## src/rtl/cfg_cmd_parser.sv

```systemverilog
// Decodes 3-byte {header, data, checksum} frames from the UART byte stream and
// issues each valid command as one write on the divider's valid/ready config port.
module cfg_cmd_parser #(
   parameter logic [3:0]  SYNC      = 4'hA,
   parameter logic [15:0] ADDR_MASK = 16'h0110,
   parameter int          TIMEOUT   = 50000,
   parameter int          TW        = 16
) (
   input  logic       clk,
   input  logic       rst,
   input  logic       rx_valid,
   input  logic [7:0] rx_data,
   input  logic       c_ready,
   output logic       c_valid,
   output logic [3:0] c_addr,
   output logic [7:0] c_data,
   output logic       busy,
   output logic       err,
   output logic [1:0] err_code,
   output logic       ovr
);

   typedef enum logic [1:0] {IDLE, GET_DATA, GET_CSUM, ISSUE} state_t;

   localparam logic [TW-1:0] T_LAST = TW'(TIMEOUT - 1);

   state_t        state_q, state_d;
   logic [7:0]    hdr_q, hdr_d, data_q, data_d;
   logic [3:0]    addr_q, addr_d;
   logic [TW-1:0] timer_q, timer_d;
   logic          c_valid_d, busy_d, err_d, ovr_d;
   logic [3:0]    c_addr_d;
   logic [7:0]    c_data_d;
   logic [1:0]    err_code_d;

   always_ff @(posedge clk) begin
      if (rst) begin
         state_q  <= IDLE;
         hdr_q    <= '0;
         data_q   <= '0;
         addr_q   <= '0;
         timer_q  <= '0;
         c_valid  <= 1'b0;
         c_addr   <= '0;
         c_data   <= '0;
         busy     <= 1'b0;
         err      <= 1'b0;
         err_code <= '0;
         ovr      <= 1'b0;
      end else begin
         state_q  <= state_d;
         hdr_q    <= hdr_d;
         data_q   <= data_d;
         addr_q   <= addr_d;
         timer_q  <= timer_d;
         c_valid  <= c_valid_d;
         c_addr   <= c_addr_d;
         c_data   <= c_data_d;
         busy     <= busy_d;
         err      <= err_d;
         err_code <= err_code_d;
         ovr      <= ovr_d;
      end
   end

   always_comb begin
      state_d    = state_q;
      hdr_d      = hdr_q;
      data_d     = data_q;
      addr_d     = addr_q;
      timer_d    = timer_q;
      c_valid_d  = c_valid;
      c_addr_d   = c_addr;
      c_data_d   = c_data;
      err_d      = 1'b0;
      err_code_d = 2'b00;
      ovr_d      = 1'b0;

      case (state_q)
         IDLE: begin
            if (rx_valid && rx_data[7:4] == SYNC) begin
               hdr_d   = rx_data;
               addr_d  = rx_data[3:0];
               timer_d = '0;
               state_d = GET_DATA;
            end
         end
         GET_DATA: begin
            if (rx_valid) begin
               data_d  = rx_data;
               timer_d = '0;
               state_d = GET_CSUM;
            end
         end
         GET_CSUM: begin
            if (rx_valid) begin
               timer_d = '0;
               if (rx_data != (hdr_q ^ data_q)) begin
                  err_d      = 1'b1;
                  err_code_d = 2'b01;
                  state_d    = IDLE;
               end else if (!ADDR_MASK[addr_q]) begin
                  err_d      = 1'b1;
                  err_code_d = 2'b10;
                  state_d    = IDLE;
               end else begin
                  c_valid_d = 1'b1;
                  c_addr_d  = addr_q;
                  c_data_d  = data_q;
                  state_d   = ISSUE;
               end
            end
         end
         ISSUE: begin
            // the command is already captured, so any byte here is lost
            ovr_d = rx_valid;
            if (c_ready) begin
               c_valid_d = 1'b0;
               state_d   = IDLE;
            end
         end
         default: state_d = IDLE;
      endcase

      // inter-byte timer; a byte arriving in the expiry cycle wins
      if ((state_q == GET_DATA || state_q == GET_CSUM) && !rx_valid) begin
         if (timer_q == T_LAST) begin
            err_d      = 1'b1;
            err_code_d = 2'b11;
            timer_d    = '0;
            state_d    = IDLE;
         end else if (timer_q != '1) begin
            timer_d = timer_q + 1'b1;
         end
      end

      busy_d = (state_d != IDLE);
   end

endmodule

```

## config.mk

```make
export PLATFORM = ihp-sg13g2
export DESIGN_NAME = cfg_cmd_parser
export DESIGN_NICKNAME = d
export VERILOG_FILES = /design/src/rtl/cfg_cmd_parser.sv
export SDC_FILE = /design/constraint.sdc
export NUM_CORES = 1
export LEC_CHECK = 0
export ABC_AREA = 1
export BUFFER_PORTS_ARGS = -buffer_cell sg13g2_buf_2
export CAP_MARGIN = 20
export CORE_MARGIN = 24
export CORE_UTILIZATION = 63
export CTS_BUF_LIST = sg13g2_buf_16
export CTS_CLUSTER_DIAMETER = 200
export DETAILED_ROUTE_END_ITERATION = 6
export GPL_ROUTABILITY_DRIVEN = 0
export PLACE_DENSITY_LB_ADDON = 0.1
export SKIP_LAST_GASP = 1
export SLEW_MARGIN = 25
export SYNTH_ARGS = -nofsm -noshare
export SYNTH_HDL_FRONTEND = slang
export SYNTH_SLANG_ARGS = --single-unit
```

## constraint.sdc

```tcl
create_clock -name clk -period 2.4 [get_ports clk]
set_input_delay 0.36 -clock clk [delete_from_list [all_inputs] [get_ports clk]]
set_output_delay 0.36 -clock clk [all_outputs]
set_load 0.005 [all_outputs]
```

## ihp-sg13g2_excerpts/config.mk

```make
# Some lines of ihp-sg13g2/config.mk
# The design's config.mk overrides what is set with ?=.
export DONT_USE_CELLS += \
sg13g2_lgcp_1 \
sg13g2_sighold \
sg13g2_slgcp_1 \
sg13g2_dfrbp_2
export IO_PLACER_V ?= Metal2
export IO_PLACER_H ?= Metal3
export CORE_MARGIN ?= 17.5
export PLACE_DENSITY ?= 0.65
export MIN_ROUTING_LAYER    ?= Metal2
export MAX_ROUTING_LAYER    ?= Metal5
```

## ihp-sg13g2_excerpts/tech.lef

```lef
# Some lines of ihp-sg13g2/lef/sg13g2_tech.lef
LAYER Metal2
  TYPE ROUTING ;
  DIRECTION VERTICAL ;
  PITCH 0.48 ;
  WIDTH 0.20 ;
END Metal2
LAYER Metal3
  TYPE ROUTING ;
  DIRECTION HORIZONTAL ;
  PITCH 0.42 ;
  WIDTH 0.20 ;
END Metal3
LAYER Metal4
  TYPE ROUTING ;
  DIRECTION VERTICAL ;
  PITCH 0.48 ;
  WIDTH 0.20 ;
END Metal4
LAYER Metal5
  TYPE ROUTING ;
  DIRECTION HORIZONTAL ;
  PITCH 0.42 ;
  WIDTH 0.20 ;
END Metal5
# Some lines of ihp-sg13g2/lef/sg13g2_stdcell.lef
SITE CoreSite
  CLASS CORE ;
  SIZE 0.48 BY 3.78 ;
END CoreSite
```

## ihp-sg13g2_excerpts/setRC.tcl

```tcl
# Some lines of ihp-sg13g2/setRC.tcl
# kohm/um and pF/um, for estimates until the routed wires are extracted.
set_layer_rc -layer Metal2 -resistance 2.53519E-03 -capacitance 1.69121E-04
set_layer_rc -layer Metal3 -resistance 1.54329E-03 -capacitance 1.82832E-04
set_layer_rc -layer Metal4 -resistance 6.31424E-04 -capacitance 1.66454E-04
set_layer_rc -layer Metal5 -resistance 6.84051E-04 -capacitance 8.57431E-05
set_wire_rc -signal -resistance 2.07259E-03 -capacitance 1.73072E-04
set_wire_rc -clock -resistance 2.48603E-03 -capacitance 1.44812E-04
```

## ihp-sg13g2_excerpts/cells.lib

```liberty
/* An excerpt, not the whole library; the values are those that the flow read. Cells: for some kinds
   of gate, the type with the most total area after synthesis of the first run. It also covers part
   of the worst setup path after synthesis of the first run. Delay tables are given for some arcs of
   that path. Of an arc's conditions, only those that set its delay on the path are kept. Other
   cells, attributes and tables are omitted. */
/* ihp-sg13g2/lib/sg13g2_stdcell_typ_1p20V_25C.lib */
library (sg13g2_stdcell_typ_1p20V_25C) {
  delay_model : table_lookup;
  capacitive_load_unit (1,pf);
  leakage_power_unit : "1pW";
  time_unit : "1ns";
  voltage_unit : "1V";
  nom_temperature : 25;
  nom_voltage : 1.2;
  operating_conditions (sg13g2_stdcell_typ_1p20V_25C) {
    process : 1;
    temperature : 25;
    voltage : 1.2;
  }
  lu_table_template (TIMING_DELAY_7x7ds1) {
    variable_1 : input_net_transition;
    variable_2 : total_output_net_capacitance;
  }
  cell (sg13g2_a21oi_1) {
    area : 9.072;
    cell_leakage_power : 114.477;
    pin (Y) {
      direction : "output";
      function : "!((A1*A2)+B1)";
      max_capacitance : 0.3;
      timing () {
        related_pin : "B1";
        timing_sense : negative_unate;
        timing_type : combinational;
        when : "(A1 * !A2)";
        cell_fall (TIMING_DELAY_7x7ds1) {
          index_1 ("0.0186, 0.0966, 0.174, 0.3294, 0.6408, 1.263, 2.5074");
          index_2 ("0.001, 0.0234, 0.039, 0.0648, 0.108, 0.18, 0.3");
          values ( \
            "0.0222611, 0.0743531, 0.10908, 0.166455, 0.262454, 0.422416, 0.68893", \
            "0.0440485, 0.120523, 0.158282, 0.216673, 0.31273, 0.47274, 0.739557", \
            "0.0556424, 0.155019, 0.199287, 0.263072, 0.361697, 0.521813, 0.78804", \
            "0.0705636, 0.206756, 0.263456, 0.340963, 0.451861, 0.618426, 0.885465", \
            "0.0902977, 0.282609, 0.35997, 0.462048, 0.600134, 0.793414, 1.07854", \
            "0.11463, 0.387467, 0.498386, 0.638619, 0.826027, 1.07259, 1.41312", \
            "0.142128, 0.521548, 0.682962, 0.887897, 1.14802, 1.48885, 1.93339" \
          );
        }
      }
    }
    pin (A1) {
      direction : "input";
      capacitance : 0.00301392;
    }
    pin (A2) {
      direction : "input";
      capacitance : 0.00304949;
    }
    pin (B1) {
      direction : "input";
      capacitance : 0.00287829;
    }
  }
  cell (sg13g2_dfrbpq_1) {
    area : 48.9888;
    cell_leakage_power : 510.516;
    pin (Q) {
      direction : "output";
      function : "IQ";
      max_capacitance : 0.3;
    }
    pin (CLK) {
      direction : "input";
      capacitance : 0.00276968;
    }
    pin (D) {
      direction : "input";
      capacitance : 0.00141962;
    }
    pin (RESET_B) {
      direction : "input";
      capacitance : 0.00508666;
    }
    ff (IQ,IQN) {
      clear : "RESET_B'";
      clocked_on : "CLK";
      next_state : "D";
    }
  }
  cell (sg13g2_nand2_1) {
    area : 7.2576;
    cell_leakage_power : 81.2456;
    pin (Y) {
      direction : "output";
      function : "!(A*B)";
      max_capacitance : 0.3;
    }
    pin (A) {
      direction : "input";
      capacitance : 0.00288593;
    }
    pin (B) {
      direction : "input";
      capacitance : 0.00297812;
    }
  }
  cell (sg13g2_xnor2_1) {
    area : 14.5152;
    pin (Y) {
      direction : "output";
      function : "!(A^B)";
      max_capacitance : 0.3;
      timing () {
        related_pin : "A";
        timing_sense : positive_unate;
        timing_type : combinational;
        when : "B";
        cell_fall (TIMING_DELAY_7x7ds1) {
          index_1 ("0.0186, 0.0966, 0.174, 0.3294, 0.6408, 1.263, 2.5074");
          index_2 ("0.001, 0.0234, 0.039, 0.0648, 0.108, 0.18, 0.3");
          values ( \
            "0.071193, 0.16795, 0.232227, 0.338121, 0.51493, 0.809684, 1.30039", \
            "0.106734, 0.203694, 0.26812, 0.374088, 0.551458, 0.84564, 1.33683", \
            "0.130174, 0.227612, 0.291968, 0.397946, 0.575111, 0.869976, 1.36067", \
            "0.163839, 0.262362, 0.326809, 0.43271, 0.609731, 0.904456, 1.39557", \
            "0.210486, 0.31224, 0.376005, 0.482153, 0.658833, 0.953468, 1.44452", \
            "0.269102, 0.378545, 0.442499, 0.54727, 0.723865, 1.01858, 1.50942", \
            "0.341313, 0.465667, 0.529794, 0.635591, 0.811128, 1.10565, 1.59615" \
          );
        }
      }
    }
    pin (A) {
      direction : "input";
      capacitance : 0.00562179;
    }
    pin (B) {
      direction : "input";
      capacitance : 0.00508831;
    }
  }
}
```

Word level (Yosys, flattened, before mapping)
Memory sizes are Yosys's and may differ from the RTL's. A register that Yosys moved wholly into a read port is not among the register bits. Cells that the tools add are included.

Memory bits (read-only): 16. Latch bits: 0. Bits of input ports: 12. Logic and storage cells: 77. Bits in registers: 56. RAM bits: 0. Memories kept: 1.

Memories: (name not given) (depth 16, bits a word 1, read ports 1, clocked after Yosys merged registers in 1, wr ports 0, RTL line 102) `end else if (!ADDR_MASK[addr_q]) begin`.

$mul: 0. Multiplexer cells: 35. Bitwise operators: 3. Eq/ne operators: 11. $lt $le $gt $ge: 1. Add/sub/neg operators: 1. Shift operators: 0. Div/mod/pow operators: 0. Reductions and logical operators: 13.

Operators by type and width (count): $mux W16 (5); $pmux W16 S2 (1); $mux W2 (14); $add A16 B1 Y16 const B (1); $eq A16 B16 Y1 const B (1); $ne A16 B16 Y1 const B (1); $mux W1 (11); $mux W4 (2); $ne A2 B2 Y1 const B (4); $ne A8 B8 Y1 (1); $pmux W2 S4 (1); $xor A8 B8 Y8 (1); $lt A4 B5 Y1 const B (1); $reduce_and A5 Y1 (1); $eq A2 B2 Y1 const B (2); $eq A4 B4 Y1 const B (1); $reduce_and A2 Y1 (2); $reduce_and A4 Y1 (1); $reduce_bool A2 Y1 (2); $reduce_or A2 Y1 (2); $eq A2 B1 Y1 const B (1); $logic_and A1 B1 Y1 (2); $logic_not A2 Y1 (1); $not A1 Y1 (2); 3 further kinds (3).

Longest topological paths before layout
Gate-level depths: netlist of the first run.

Depth in word-level cells: 9. Gate-level depth with buffers: 11. Mapped depth without buffers: 10.

Worst setup path after synthesis of the first run
OpenSTA, ideal clock, no wires.

Path kind: input to register. Start point: input rx_data[7]. End point: register c_addr[0]. Path slack: 0.961 ns. Library setup time: 0.126 ns. Cell stages on the path: 9. Data arrival time: 1.313 ns. Data required time: 2.274 ns. Path through: xnor2_1 > xnor2_1 > nor4_1 > and2_1 > nand3_1 > buf_1 > buf_1 > o21ai_1 > a21oi_1.

Word-level cells in the longest chain between the ends: 3.

RTL lines: start, declared (RTL line 12) `input logic [7:0] rx_data,`; $ne A8 B8 Y1 (RTL line 98) `if (rx_data != (hdr_q ^ data_q)) begin`; $not A1 Y1 (no line); $reduce_and A4 Y1 (no line); end signal, assigned (RTL line 57) `c_addr <= c_addr_d;`; end, declared (RTL line 15) `output logic [3:0] c_addr,`.

Every way passes these cells. A chain may end at the register's enable or synchronous reset.

Final worst setup path of the first run
Start point: input rx_data[5]. End point: register c_data[0].

Word-level cells in the longest chain between the ends: 3.

RTL lines: $ne A8 B8 Y1 (RTL line 98); $not A1 Y1 (no line); $reduce_and A4 Y1 (no line); end signal, assigned (RTL line 58) `c_data <= c_data_d;`; end, declared (RTL line 16) `output logic [7:0] c_data,`.

Every way passes these cells.

Cells and area after synthesis of the first run, for the excerpt's cell types
Instances and area: dfrbpq_1 (count 53, area of all instances 2596.4 um^2); nand2_1 (count 64, area of all instances 464.5 um^2); a21oi_1 (count 45, area of all instances 408.2 um^2); xnor2_1 (count 23, area of all instances 333.8 um^2); types not in the excerpt (23) (count 149, area of all instances 1291.8 um^2); all cells (count 334, area of all instances 5094.8 um^2).

Cell delays on the worst setup path before layout of the first run
OpenSTA, ideal clock, no wires.

Path kind: input to register. Arrival at the input port: 0.3600 ns.

Arc by arc: xnor2_1 (pins A to Y, edge in and out fall to fall, slew at the input 0.0000 ns, load 0.0051 pF, arc delay 0.0803 ns); xnor2_1 (pins B to Y, edge in and out fall to fall, slew at the input 0.0514 ns, load 0.0030 pF, arc delay 0.0937 ns); nor4_1 (pins A to Y, edge in and out fall to rise, slew at the input 0.0424 ns, load 0.0026 pF, arc delay 0.1425 ns); and2_1 (pins B to X, edge in and out rise to rise, slew at the input 0.1084 ns, load 0.0125 pF, arc delay 0.1409 ns); nand3_1 (pins A to Y, edge in and out rise to fall, slew at the input 0.0651 ns, load 0.0022 pF, arc delay 0.0670 ns); buf_1 (pins A to X, edge in and out fall to fall, slew at the input 0.0519 ns, load 0.0268 pF, arc delay 0.1302 ns); buf_1 (pins A to X, edge in and out fall to fall, slew at the input 0.0902 ns, load 0.0303 pF, arc delay 0.1549 ns); o21ai_1 (pins A2 to Y, edge in and out fall to rise, slew at the input 0.1009 ns, load 0.0030 pF, arc delay 0.1034 ns); a21oi_1 (pins B1 to Y, edge in and out rise to fall, slew at the input 0.0777 ns, load 0.0014 pF, arc delay 0.0401 ns).

Data arrival time: 1.3129 ns. Data required time: 2.2737 ns. Path slack: 0.9608 ns.

==> results of run 1 <==
-- cells in the final DEF (no fill, tap or decap), types with 3 or more instances in the layout --
master,count
nand2_1,64
dfrbpq_1,53
tiehi,53
inv_1,48
a21oi_1,45
buf_2,29
o21ai_1,27
xnor2_1,23
buf_1,16
nand3_1,9
nand2_2,9
nor2_1,9
buf_16,9
a21oi_2,7
nor3_1,5
nor3_2,5
nand4_1,4
and3_1,3
nor4_1,3
nand2b_1,3
-- routing by layer --
metal / global-route usage, % / part of all wire [%]
Metal2: 16.6 / 54
Metal3: 9.75 / 44
Metal4: 0 / 2.4
Metal5: 0 / 0
-- registers in the layout, summed over array words and instances (netlist names), named ones only --
signal and cells:
busy 1, state_q 2, err_code 2, timer_q 16, data_q 8, err 1, c_data 8, c_valid 1
hdr_q 8, c_addr 4, ovr 1
-- worst max-delay path: cells and delay by family --
family | cells | cell delay, ns
AND/OR/NAND/NOR | 3 | 0.53
buffers and inverters | 3 | 0.44
AO/OA/AOI/OAI | 2 | 0.23
XOR/XNOR | 2 | 0.22
-- path summary, 6_finish.rpt --
kind / cells after the start / slack [ns] / to / startpoint
min: 2 / 0.28 / c_data[7]$_SDFFE_PP0P_ / c_data[7]$_SDFFE_PP0P_
max reg2reg: 9 / 0.68 / c_data[0]$_SDFFE_PP0P_ / data_q[1]$_SDFFE_PP0P_
max: 10 / 0.64 / c_data[0]$_SDFFE_PP0P_ / rx_data[5]
min reg2reg: 2 / 0.28 / c_data[7]$_SDFFE_PP0P_ / c_data[7]$_SDFFE_PP0P_
-- kinds of logic (layout without fill, tap and decap cells) --
family	Yosys count	after routing
xor+xnor	24	24
flops	53	53
simple gates	117	117
buf+inv	58	103
other cells	1	53
compound gates	81	81
-- stage by stage --
stage                     hold WS, ns  cells  total power [µW]  util [%]
after CTS                       0.288    431              2070      79.1
after global routing            0.294    431              2110      79.1
after floorplan                 0.273    386              1250         -
after global placement          0.276    419              1270      73.6
final                           0.283    431              2060      79.1
after detailed placement        0.280    419              1270      73.6
-- final cells by class --
| cell class | instances | share of cell area (%) |
|---|---|---|
| multi-input cells | 222 | 34.6 |
| flip-flops and latches | 53 | 42.1 |
| clock buffers | 9 | 6.62 |
| repair buffers | 45 | 6.15 |
| tie cells | 53 | 6.23 |
| clock inverters | 3 | 0.265 |
| inverters | 46 | 4.09 |
-- power by group through the flow --
stage | clock [µW] | sequential [µW] | combinational (µW)
global route | 840 | 1210 | 66.7
global placement | 0 | 1220 | 54.9
finish | 796 | 1210 | 58.6
floorplan | 0 | 1220 | 37.0
detailed placement | 0 | 1220 | 55.9
CTS | 809 | 1210 | 56.5
==> results.tsv, run 1 <==
metric	value	unit
status	finished, final reports clean	
count of state elements after synthesis	53	
Slew HR	87.2	%
Metal3 wire length	3780	µm
most frequent cell after synthesis	nand2_1	
Metal2 WL	4610	µm
final net count	442	
top_reg_cell synth	dfrbpq_1	
Distinct cells, synth	27	
Int Pwr	1770	µW
switching share of power	14.1	%
multi-input combinational cell area	0.00213	mm²
width of the chip	138	µm
CTS hold repair buffers	0	
Tap Cells	0	
Layout Skew	0.00193	ns
maximum vdd drop	0.00338	V
CTS tree	built	
HP Class	reg2reg	
synth warn	1	
DIE HEIGHT	138	µm
via count	2329	
vias per inst	5.40	
worst path required time	2.43	ns
CTS clk-pin slew, worst paths	0.02	ns
Final period util	73.5	%
crit-path max FO	8	
fraction of layout cells with a size suffix above 1	14.2	%
critical-path cell list	buf_2, xnor2_1, xnor2_1, nor4_1, and2_1, nand3_1, buf_1, buf_1, o21ai_1, a21oi_1	
Metal4 WL	208	µm
worst path arrival time	1.79	ns
Mapped Area	0.00509	mm²
leak pwr	0.135	µW
starting density of the core	65.3	%
Synth top area share	51.0	%
Post-Synthesis Cells	334	
post-place setup slack	0.548	ns
Worst setup EP type	flop	
clock tree buffer depth	2	
Skew-Pair Late Insertion Delay	0.16	ns
total global routing overflow	0	
Final min period	1.76	ns
placed inst area	0.00575	mm²
first-pass GRT wire length	14200	µm
core area	0.00780	mm²
post-route design area	0.00617	mm²
Clk network pwr share	38.6	%
power share of the combinational group	2.8	%
setup TNS	0	ns
Antenna Violating Nets Remaining	0	
Switch Pwr	291	µW
Ant. Diodes	0	
TritonRoute pass-1 iters	4	
simple-gate share of the synthesized area	19.8	%
vias in the first global route	2352	
Flop pwr share	58.5	%
Root Buffer	buf_16	
drt drc	0	
Num Clock Sinks	53	
worst-margin pin slew	0.320	ns
Syn Area/Cell	15.3	µm²
Compound-Gate Fraction of Synth Area	15.3	%
# IOs	30	
Post-CTS Resized	0	
Setup WS post-layout	0.637	ns
# setup viols final	0	
# rows	23	
Post CTS Setup Buffer Count	0	
initial antenna violation count	0	
Total GRT Usage	6.39	%
Fill cells	340	
startpoint types	input port	
largest family of logic cells by synthesized area	simple AND/OR/NAND/NOR gates	
Final HPWL DP	6590	µm
port buffer count	29	
Area Growth Syn to Fin	21.1	%
max incr delay on CP	0.19	ns
power density cells	334	mW/mm²
max-fanout violation count	0	
Synth area leader	dfrbpq_1	
crit path kind	in2reg	
top achievable clock speed	0.567	GHz
RSZ-0062 raised after global routing	false	
Routed WL per cell	20.0	µm
post-synthesis xor/xnor area fraction	6.84	%
Max-cap violations	0	
final hold violation count	0	
top cells by count, synth	64 x nand2_1, 53 x dfrbpq_1, 45 x a21oi_1, 45 x inv_1, 27 x o21ai_1	
Slowest-stage cell, CP	buf_1	
post-synthesis mux area share	0	%
WL final	8600	µm
post-synthesis sequential area ratio	51.0	%
Final Max Tran Viols	0	
depth of the CTS H-tree	3	
largest net degree at the start of global routing	9	
cts bufs inserted	9	
sequential cell area	0.00260	mm²
Die ar.	0.0190	mm²
top cells by area, synth	dfrbpq_1 51%, nand2_1 9.1%, a21oi_1 8.0%	
DRT iter0 DRCs	179	
Power figures use the tool's default switching activity.
==> run 2, diff against run 1 <==
- CORE_UTILIZATION: 63 -> 53
- clock period: 2.4 -> 1.6 ns (I/O delays scaled with it)
==> run 2 against run 1 <==
Sequential cell count is the same. Die area grew 12%. Register-to-register slack lost 0.54 ns. Setup slack lost 0.50 ns. Power grew 50%. Via count grew 1.6%. Cell area grew 1.7%. Count of clock-buffer cells in the layout is the same. Non-clock buffer count grew 13. Hold slack lost 0.018 ns. Core utilization shrank 11 points. Critical path depth grew 1. Critical path type is now reg2reg. Critical endpoint is now timer_q[1]$_SDFF_PP0_.
==> results.tsv, run 2 (same netlist as run 1, synthesis figures left out) <==
metric	value	unit	change
core area	0.00925	mm²	+19%
Num Clock Sinks	53		unchanged
clock tree buffer depth	2		unchanged
placed inst area	0.00583	mm²	+1.4%
worst-margin pin slew	0.346	ns	+0.0258 ns
crit path kind	reg2reg		
Max-cap violations	0		unchanged
Final min period	1.46	ns	
Tap Cells	0		unchanged
setup TNS	0	ns	unchanged
Int Pwr	2660	µW	+50%
fin util	67.8	%	-11 points
CTS tree	built		
status	finished, final reports clean		
total global routing overflow	0		unchanged
most frequent cells in the layout	64 x nand2_1, 53 x tiehi, 52 x dfrbpq_1		
Flop pwr share	58.4	%	about the same
power density cells	494	mW/mm²	+48%
Area Growth Syn to Fin	23.2	%	
Worst setup EP type	flop		
Die ar.	0.0213	mm²	+12%
Root Buffer	buf_16		
# IOs	30		unchanged
Slowest-stage cell, CP	dfrbpq_2		
Crit path max-delay family	simple AND/OR/NAND/NOR gates		
HP Class	in2reg		
width of the chip	146	µm	+5.9%
Antenna Violating Nets Remaining	0		unchanged
CTS hold repair buffers	0		unchanged
Final Max Tran Viols	0		unchanged
Worst R2R Path Depth	11		+2
fraction of layout cells with a size suffix above 1	14.4	%	+0.26 points
Skew-Pair Late Insertion Delay	0.16	ns	about the same
Ant. Diodes	0		unchanged
max incr delay on CP	0.20	ns	about the same
Final HPWL DP	6660	µm	+1.1%
maximum vdd drop	0.00605	V	+79%
switching share of power	14.3	%	+0.19 points
starting density of the core	55.1	%	-10 points
startpoint types	flop		
largest net degree at the start of global routing	9		unchanged
max reg flops	16		unchanged
depth of the CTS H-tree	3		unchanged
TritonRoute pass-1 iters	4		unchanged
leak pwr	0.217	µW	+61%
Reg with most FFs	timer_q		
Clk network pwr share	38.8	%	+0.2 points
commonest non-fill, non-tap cell in the layout	nand2_1		
initial antenna violation count	0		unchanged
critical-path cell list	nand2_2, nor3_2, nand4_1, nor3_2, nand3_1, nor3_2, nand2_2, buf_4, nand2_1, nand2_1, a21oi_1		
# rows	25		+8.7%
port buffer count	29		unchanged
Final period util	91.5	%	
Switch Pwr	443	µW	+52%
Slew HR	86.2	%	-1.0 points
hold path cells	2		unchanged
R2R setup slack	0.14	ns	-0.54 ns
drt drc	0		unchanged
crit-path max FO	8		unchanged
Routed WL per cell	19.2	µm	-3.7%
top achievable clock speed	0.683	GHz	
CP bufs+invs	1		-2
Levels on crit path	11		+1
cell mode on critical path	nor3_2		
vias in the first global route	2362		+0.43%
via count	2367		+1.6%
power share of the combinational group	2.8	%	about the same
vias per inst	5.33		-1.3%
Layout Skew	0.00170	ns	-0.000227 ns
post-route design area	0.00628	mm²	+1.7%
first-pass GRT wire length	13600	µm	-3.7%
max-fanout violation count	0		unchanged
DIE HEIGHT	146	µm	+5.9%
WL final	8530	µm	-0.80%
final hold violation count	0		unchanged
cts bufs inserted	9		unchanged
CTS clk-pin slew, worst paths	0.02	ns	about the same
final net count	455		+2.9%
Total GRT Usage	5.60	%	-0.78 points
DRT iter0 DRCs	122		-32%
# setup viols final	0		unchanged
worst path required time	1.63	ns	-0.80 ns
worst path arrival time	1.49	ns	-0.30 ns
==> run 2: repair_timing <==
| item | CTS | global route |
|---|---|---|
| endpoints found under the setup margin | 0 | 10 |
| gates resized for setup | 0 | 2 |
| setup buffers | 0 | 3 |
==> run 2: final timing paths <==
check	start	to
worst max register to register	timer_q[1]$_SDFF_PP0_	timer_q[1]$_SDFF_PP0_
worst min-delay path	rst	timer_q[13]$_SDFF_PP0_
worst min register to register	c_data[4]$_SDFFE_PP0P_	c_data[4]$_SDFFE_PP0P_
worst max-delay path	timer_q[1]$_SDFF_PP0_	timer_q[1]$_SDFF_PP0_
==> run 2: through the flow <==
| stage | setup slack (ns) | total power [µW] | hold slack [ns] | cells |
|---|---|---|---|---|
| finish | 0.137 | 3100 | 0.265 | 444 |
| floorplan | 0.239 | 1880 | 0.273 | 386 |
| global placement | 0.165 | 1910 | 0.276 | 429 |
| detailed placement | 0.126 | 1910 | 0.280 | 429 |
| CTS | 0.123 | 3110 | 0.257 | 441 |
| global route | -0.00691 | 3180 | 0.270 | 444 |
==> run 2: final cells by class <==
class                           instances  area [µm²]
Multi-Input combinational cell        222        2130
Timing Repair Buffer                   58         483
Inverter                               46         252
Clock inverter                          3        16.3
Tie cell                               53         385
Fill cell                             469        2980
Clock buffer                            9         408
Sequential cell                        53        2600
==> run 2: layer usage <==
metal	share of wire (%)	global-route usage, %	up-vias	wire length [µm]
Metal5	0	0	-	0
Metal4	2.0	0	0	168
Metal3	47	9.37	37	4000
Metal2	51	13.5	1036	4370
Metal1	-	-	1294	-
==> run 2: power groups by stage <==
stage	registers, µW	clock network [µW]	logic, µW
finish	1810	1200	88.3
global route	1810	1280	100
CTS	1810	1220	85.5
detailed placement	1820	0	84.5
global placement	1820	0	83.4
floorplan	1820	0	55.5
==> run 3, diff against run 2 <==
- CELL_PAD_IN_SITES_DETAIL_PLACEMENT: unset -> 0
- CELL_PAD_IN_SITES_GLOBAL_PLACEMENT: unset -> 1
- CORE_UTILIZATION: 53 -> 42
- CTS_CLUSTER_DIAMETER: 200 -> 100
==> run 3 against run 2 <==
Largest power group unchanged. Non-clock buffer count down 1. Global-route usage down 0.63 points. Largest cell class unchanged. Core utilization down 14 points. Register-to-register slack better by 0.05 ns.
==> results.tsv, run 3 (same netlist as run 1, synthesis figures left out) <==
metric	value	unit	change
CTS tree	built		
Num Clock Sinks	53		unchanged
critical-path cell list	xnor2_1, xnor2_1, nor4_1, and2_1, nand3_1, buf_1, buf_2, o21ai_1, a21oi_1		
Setup crit end	c_data[3]$_SDFFE_PP0P_		
Final min period	1.42	ns	-0.0456 ns
# rows	28		+12%
Hold WS	0.259	ns	-0.00583 ns
most frequent cells in the layout	64 x nand2_1, 53 x dfrbpq_1, 53 x tiehi		
status	finished, final reports clean		
max reg flops	16		unchanged
HP Class	in2reg		
Total GRT Usage	4.97	%	-0.63 points
Skew-Pair Late Insertion Delay	0.16	ns	about the same
commonest non-fill, non-tap cell in the layout	nand2_1		
power share of the combinational group	2.8	%	about the same
Switch Pwr	456	µW	+2.9%
worst path required time	1.64	ns	about the same
Final Max Tran Viols	0		unchanged
Worst R2R Path Depth	9		-2
largest net degree at the start of global routing	9		unchanged
vias per inst	5.16		-3.2%
DIE HEIGHT	158	µm	+8.3%
r2r endpoint	c_data[3]$_SDFFE_PP0P_		
WL final	8530	µm	about the same
worst-margin pin slew	0.373	ns	+0.0270 ns
max-fanout violation count	0		unchanged
post-route non-filler standard cell count	443		-0.23%
depth of the CTS H-tree	3		unchanged
Reg with most FFs	timer_q		
Post CTS Setup Buffer Count	0		unchanged
Layout Skew	0.00318	ns	+0.00148 ns
Int Pwr	2660	µW	about the same
Die ar.	0.0250	mm²	+17%
startpoint types	flop		
Ant. Diodes	0		unchanged
CP Launch Point	data_q[1]$_SDFFE_PP0P_		
power density cells	497	mW/mm²	+0.56%
Slew HR	85.1	%	-1.1 points
first-pass GRT wire length	14100	µm	+3.2%
starting density of the core	43.8	%	-11 points
via count	2286		-3.4%
total global routing overflow	0		unchanged
# setup viols final	0		unchanged
max incr delay on CP	0.22	ns	+0.02 ns
switching share of power	14.6	%	+0.35 points
Slowest-stage cell, CP	nor4_1		
Final HPWL DP	6770	µm	+1.7%
CTS clk-pin slew, worst paths	0.02	ns	about the same
Antenna Violating Nets Remaining	0		unchanged
RSZ-0062 raised after global routing	false		
Tap Cells	0		unchanged
Post-CTS Resized	0		unchanged
Power Total	3110	µW	+0.42%
Clk network pwr share	39.1	%	+0.3 points
Routed WL per cell	19.2	µm	+0.17%
Worst R2R Start	data_q[1]$_SDFFE_PP0P_		
Worst setup EP type	flop		
cts bufs inserted	9		unchanged
crit path kind	reg2reg		
DRT iter0 DRCs	84		-31%
core area	0.0116	mm²	+26%
Crit path max-delay family	simple AND/OR/NAND/NOR gates		
Area Growth Syn to Fin	23.0	%	
final hold violation count	0		unchanged
vias in the first global route	2530		+7.1%
Root Buffer	buf_16		
initial antenna violation count	0		unchanged
TritonRoute pass-1 iters	4		unchanged
R2R setup slack	0.18	ns	+0.05 ns
worst path arrival time	1.46	ns	-0.03 ns
clock tree buffer depth	2		unchanged
Flop pwr share	58.1	%	-0.3 points
fraction of layout cells with a size suffix above 1	14.2	%	-0.19 points
drt drc	0		unchanged
cell mode on critical path	xnor2_1		
setup TNS	0	ns	unchanged
maximum vdd drop	0.00819	V	+35%
CP bufs+invs	2		+1
# IOs	30		unchanged
width of the chip	158	µm	+8.3%
CTS hold repair buffers	0		unchanged
Max-cap violations	0		unchanged
leak pwr	0.358	µW	+65%
port buffer count	29		unchanged
crit-path max FO	7		-1
placed cells	431		+0.47%
final net count	454		-0.22%
Levels on crit path	9		-2
top achievable clock speed	0.705	GHz	+3.2%
Final period util	88.6	%	-2.8 points
run 3: power groups by stage:
stage | clock network [µW] | logic, µW | registers [µW]
6_report | 1220 | 87.4 | 1810
5_1_grt | 1280 | 101 | 1810
4_1_cts | 1240 | 86.2 | 1810
3_5_place_dp | 0 | 86.0 | 1820
3_3_place_gp | 0 | 86.1 | 1820
2_1_floorplan | 0 | 55.5 | 1820
run 3: how the worst min path moves through the flow:
stage / start / end / slack (ns) / cells past startpoint
2_1_floorplan: hdr_q[4]$_SDFFE_PP0P_ / hdr_q[4]$_SDFFE_PP0P_ / 0.27 / 1
3_3_place_gp: c_data[0]$_SDFFE_PP0P_ / c_data[0]$_SDFFE_PP0P_ / 0.28 / 2
3_5_place_dp: c_data[3]$_SDFFE_PP0P_ / c_data[3]$_SDFFE_PP0P_ / 0.28 / 2
4_1_cts: rst / hdr_q[7]$_SDFFE_PP0P_ / 0.26 / 2
5_1_grt: rst / hdr_q[7]$_SDFFE_PP0P_ / 0.26 / 2
6_report: rst / hdr_q[5]$_SDFFE_PP0P_ / 0.26 / 2
run 3: metrics by stage:
| step | instance area, µm² | setup slack [ns] | util [%] |
|---|---|---|---|
| 4_1_cts | 6270 | 0.171 | 53.9 |
| 6_report | 6270 | 0.182 | 53.9 |
| 3_3_place_gp | 5840 | 0.0879 | 50.2 |
| 2_1_floorplan | 5470 | 0.239 | - |
| 3_5_place_dp | 5840 | 0.0709 | 50.2 |
| 5_1_grt | 6270 | 0.00930 | 53.9 |
run 3: per-layer routing:
metal	vias up	part of all wire [%]	routed length [µm]	track usage (%)
Metal1	1283	-	-	-
Metal2	991	48	4100	10.8
Metal3	12	52	4390	9.22
Metal4	0	0.39	33	0
Metal5	-	0	0	0
run 3: final cells by class:
cell class	count	area (µm²)
fill	691	5370
clock buffer	9	408
tie	53	385
sequential	53	2600
timing repair buffer	57	475
clock inverter	3	16.3
multi-input combinational	222	2130
inverter	46	252
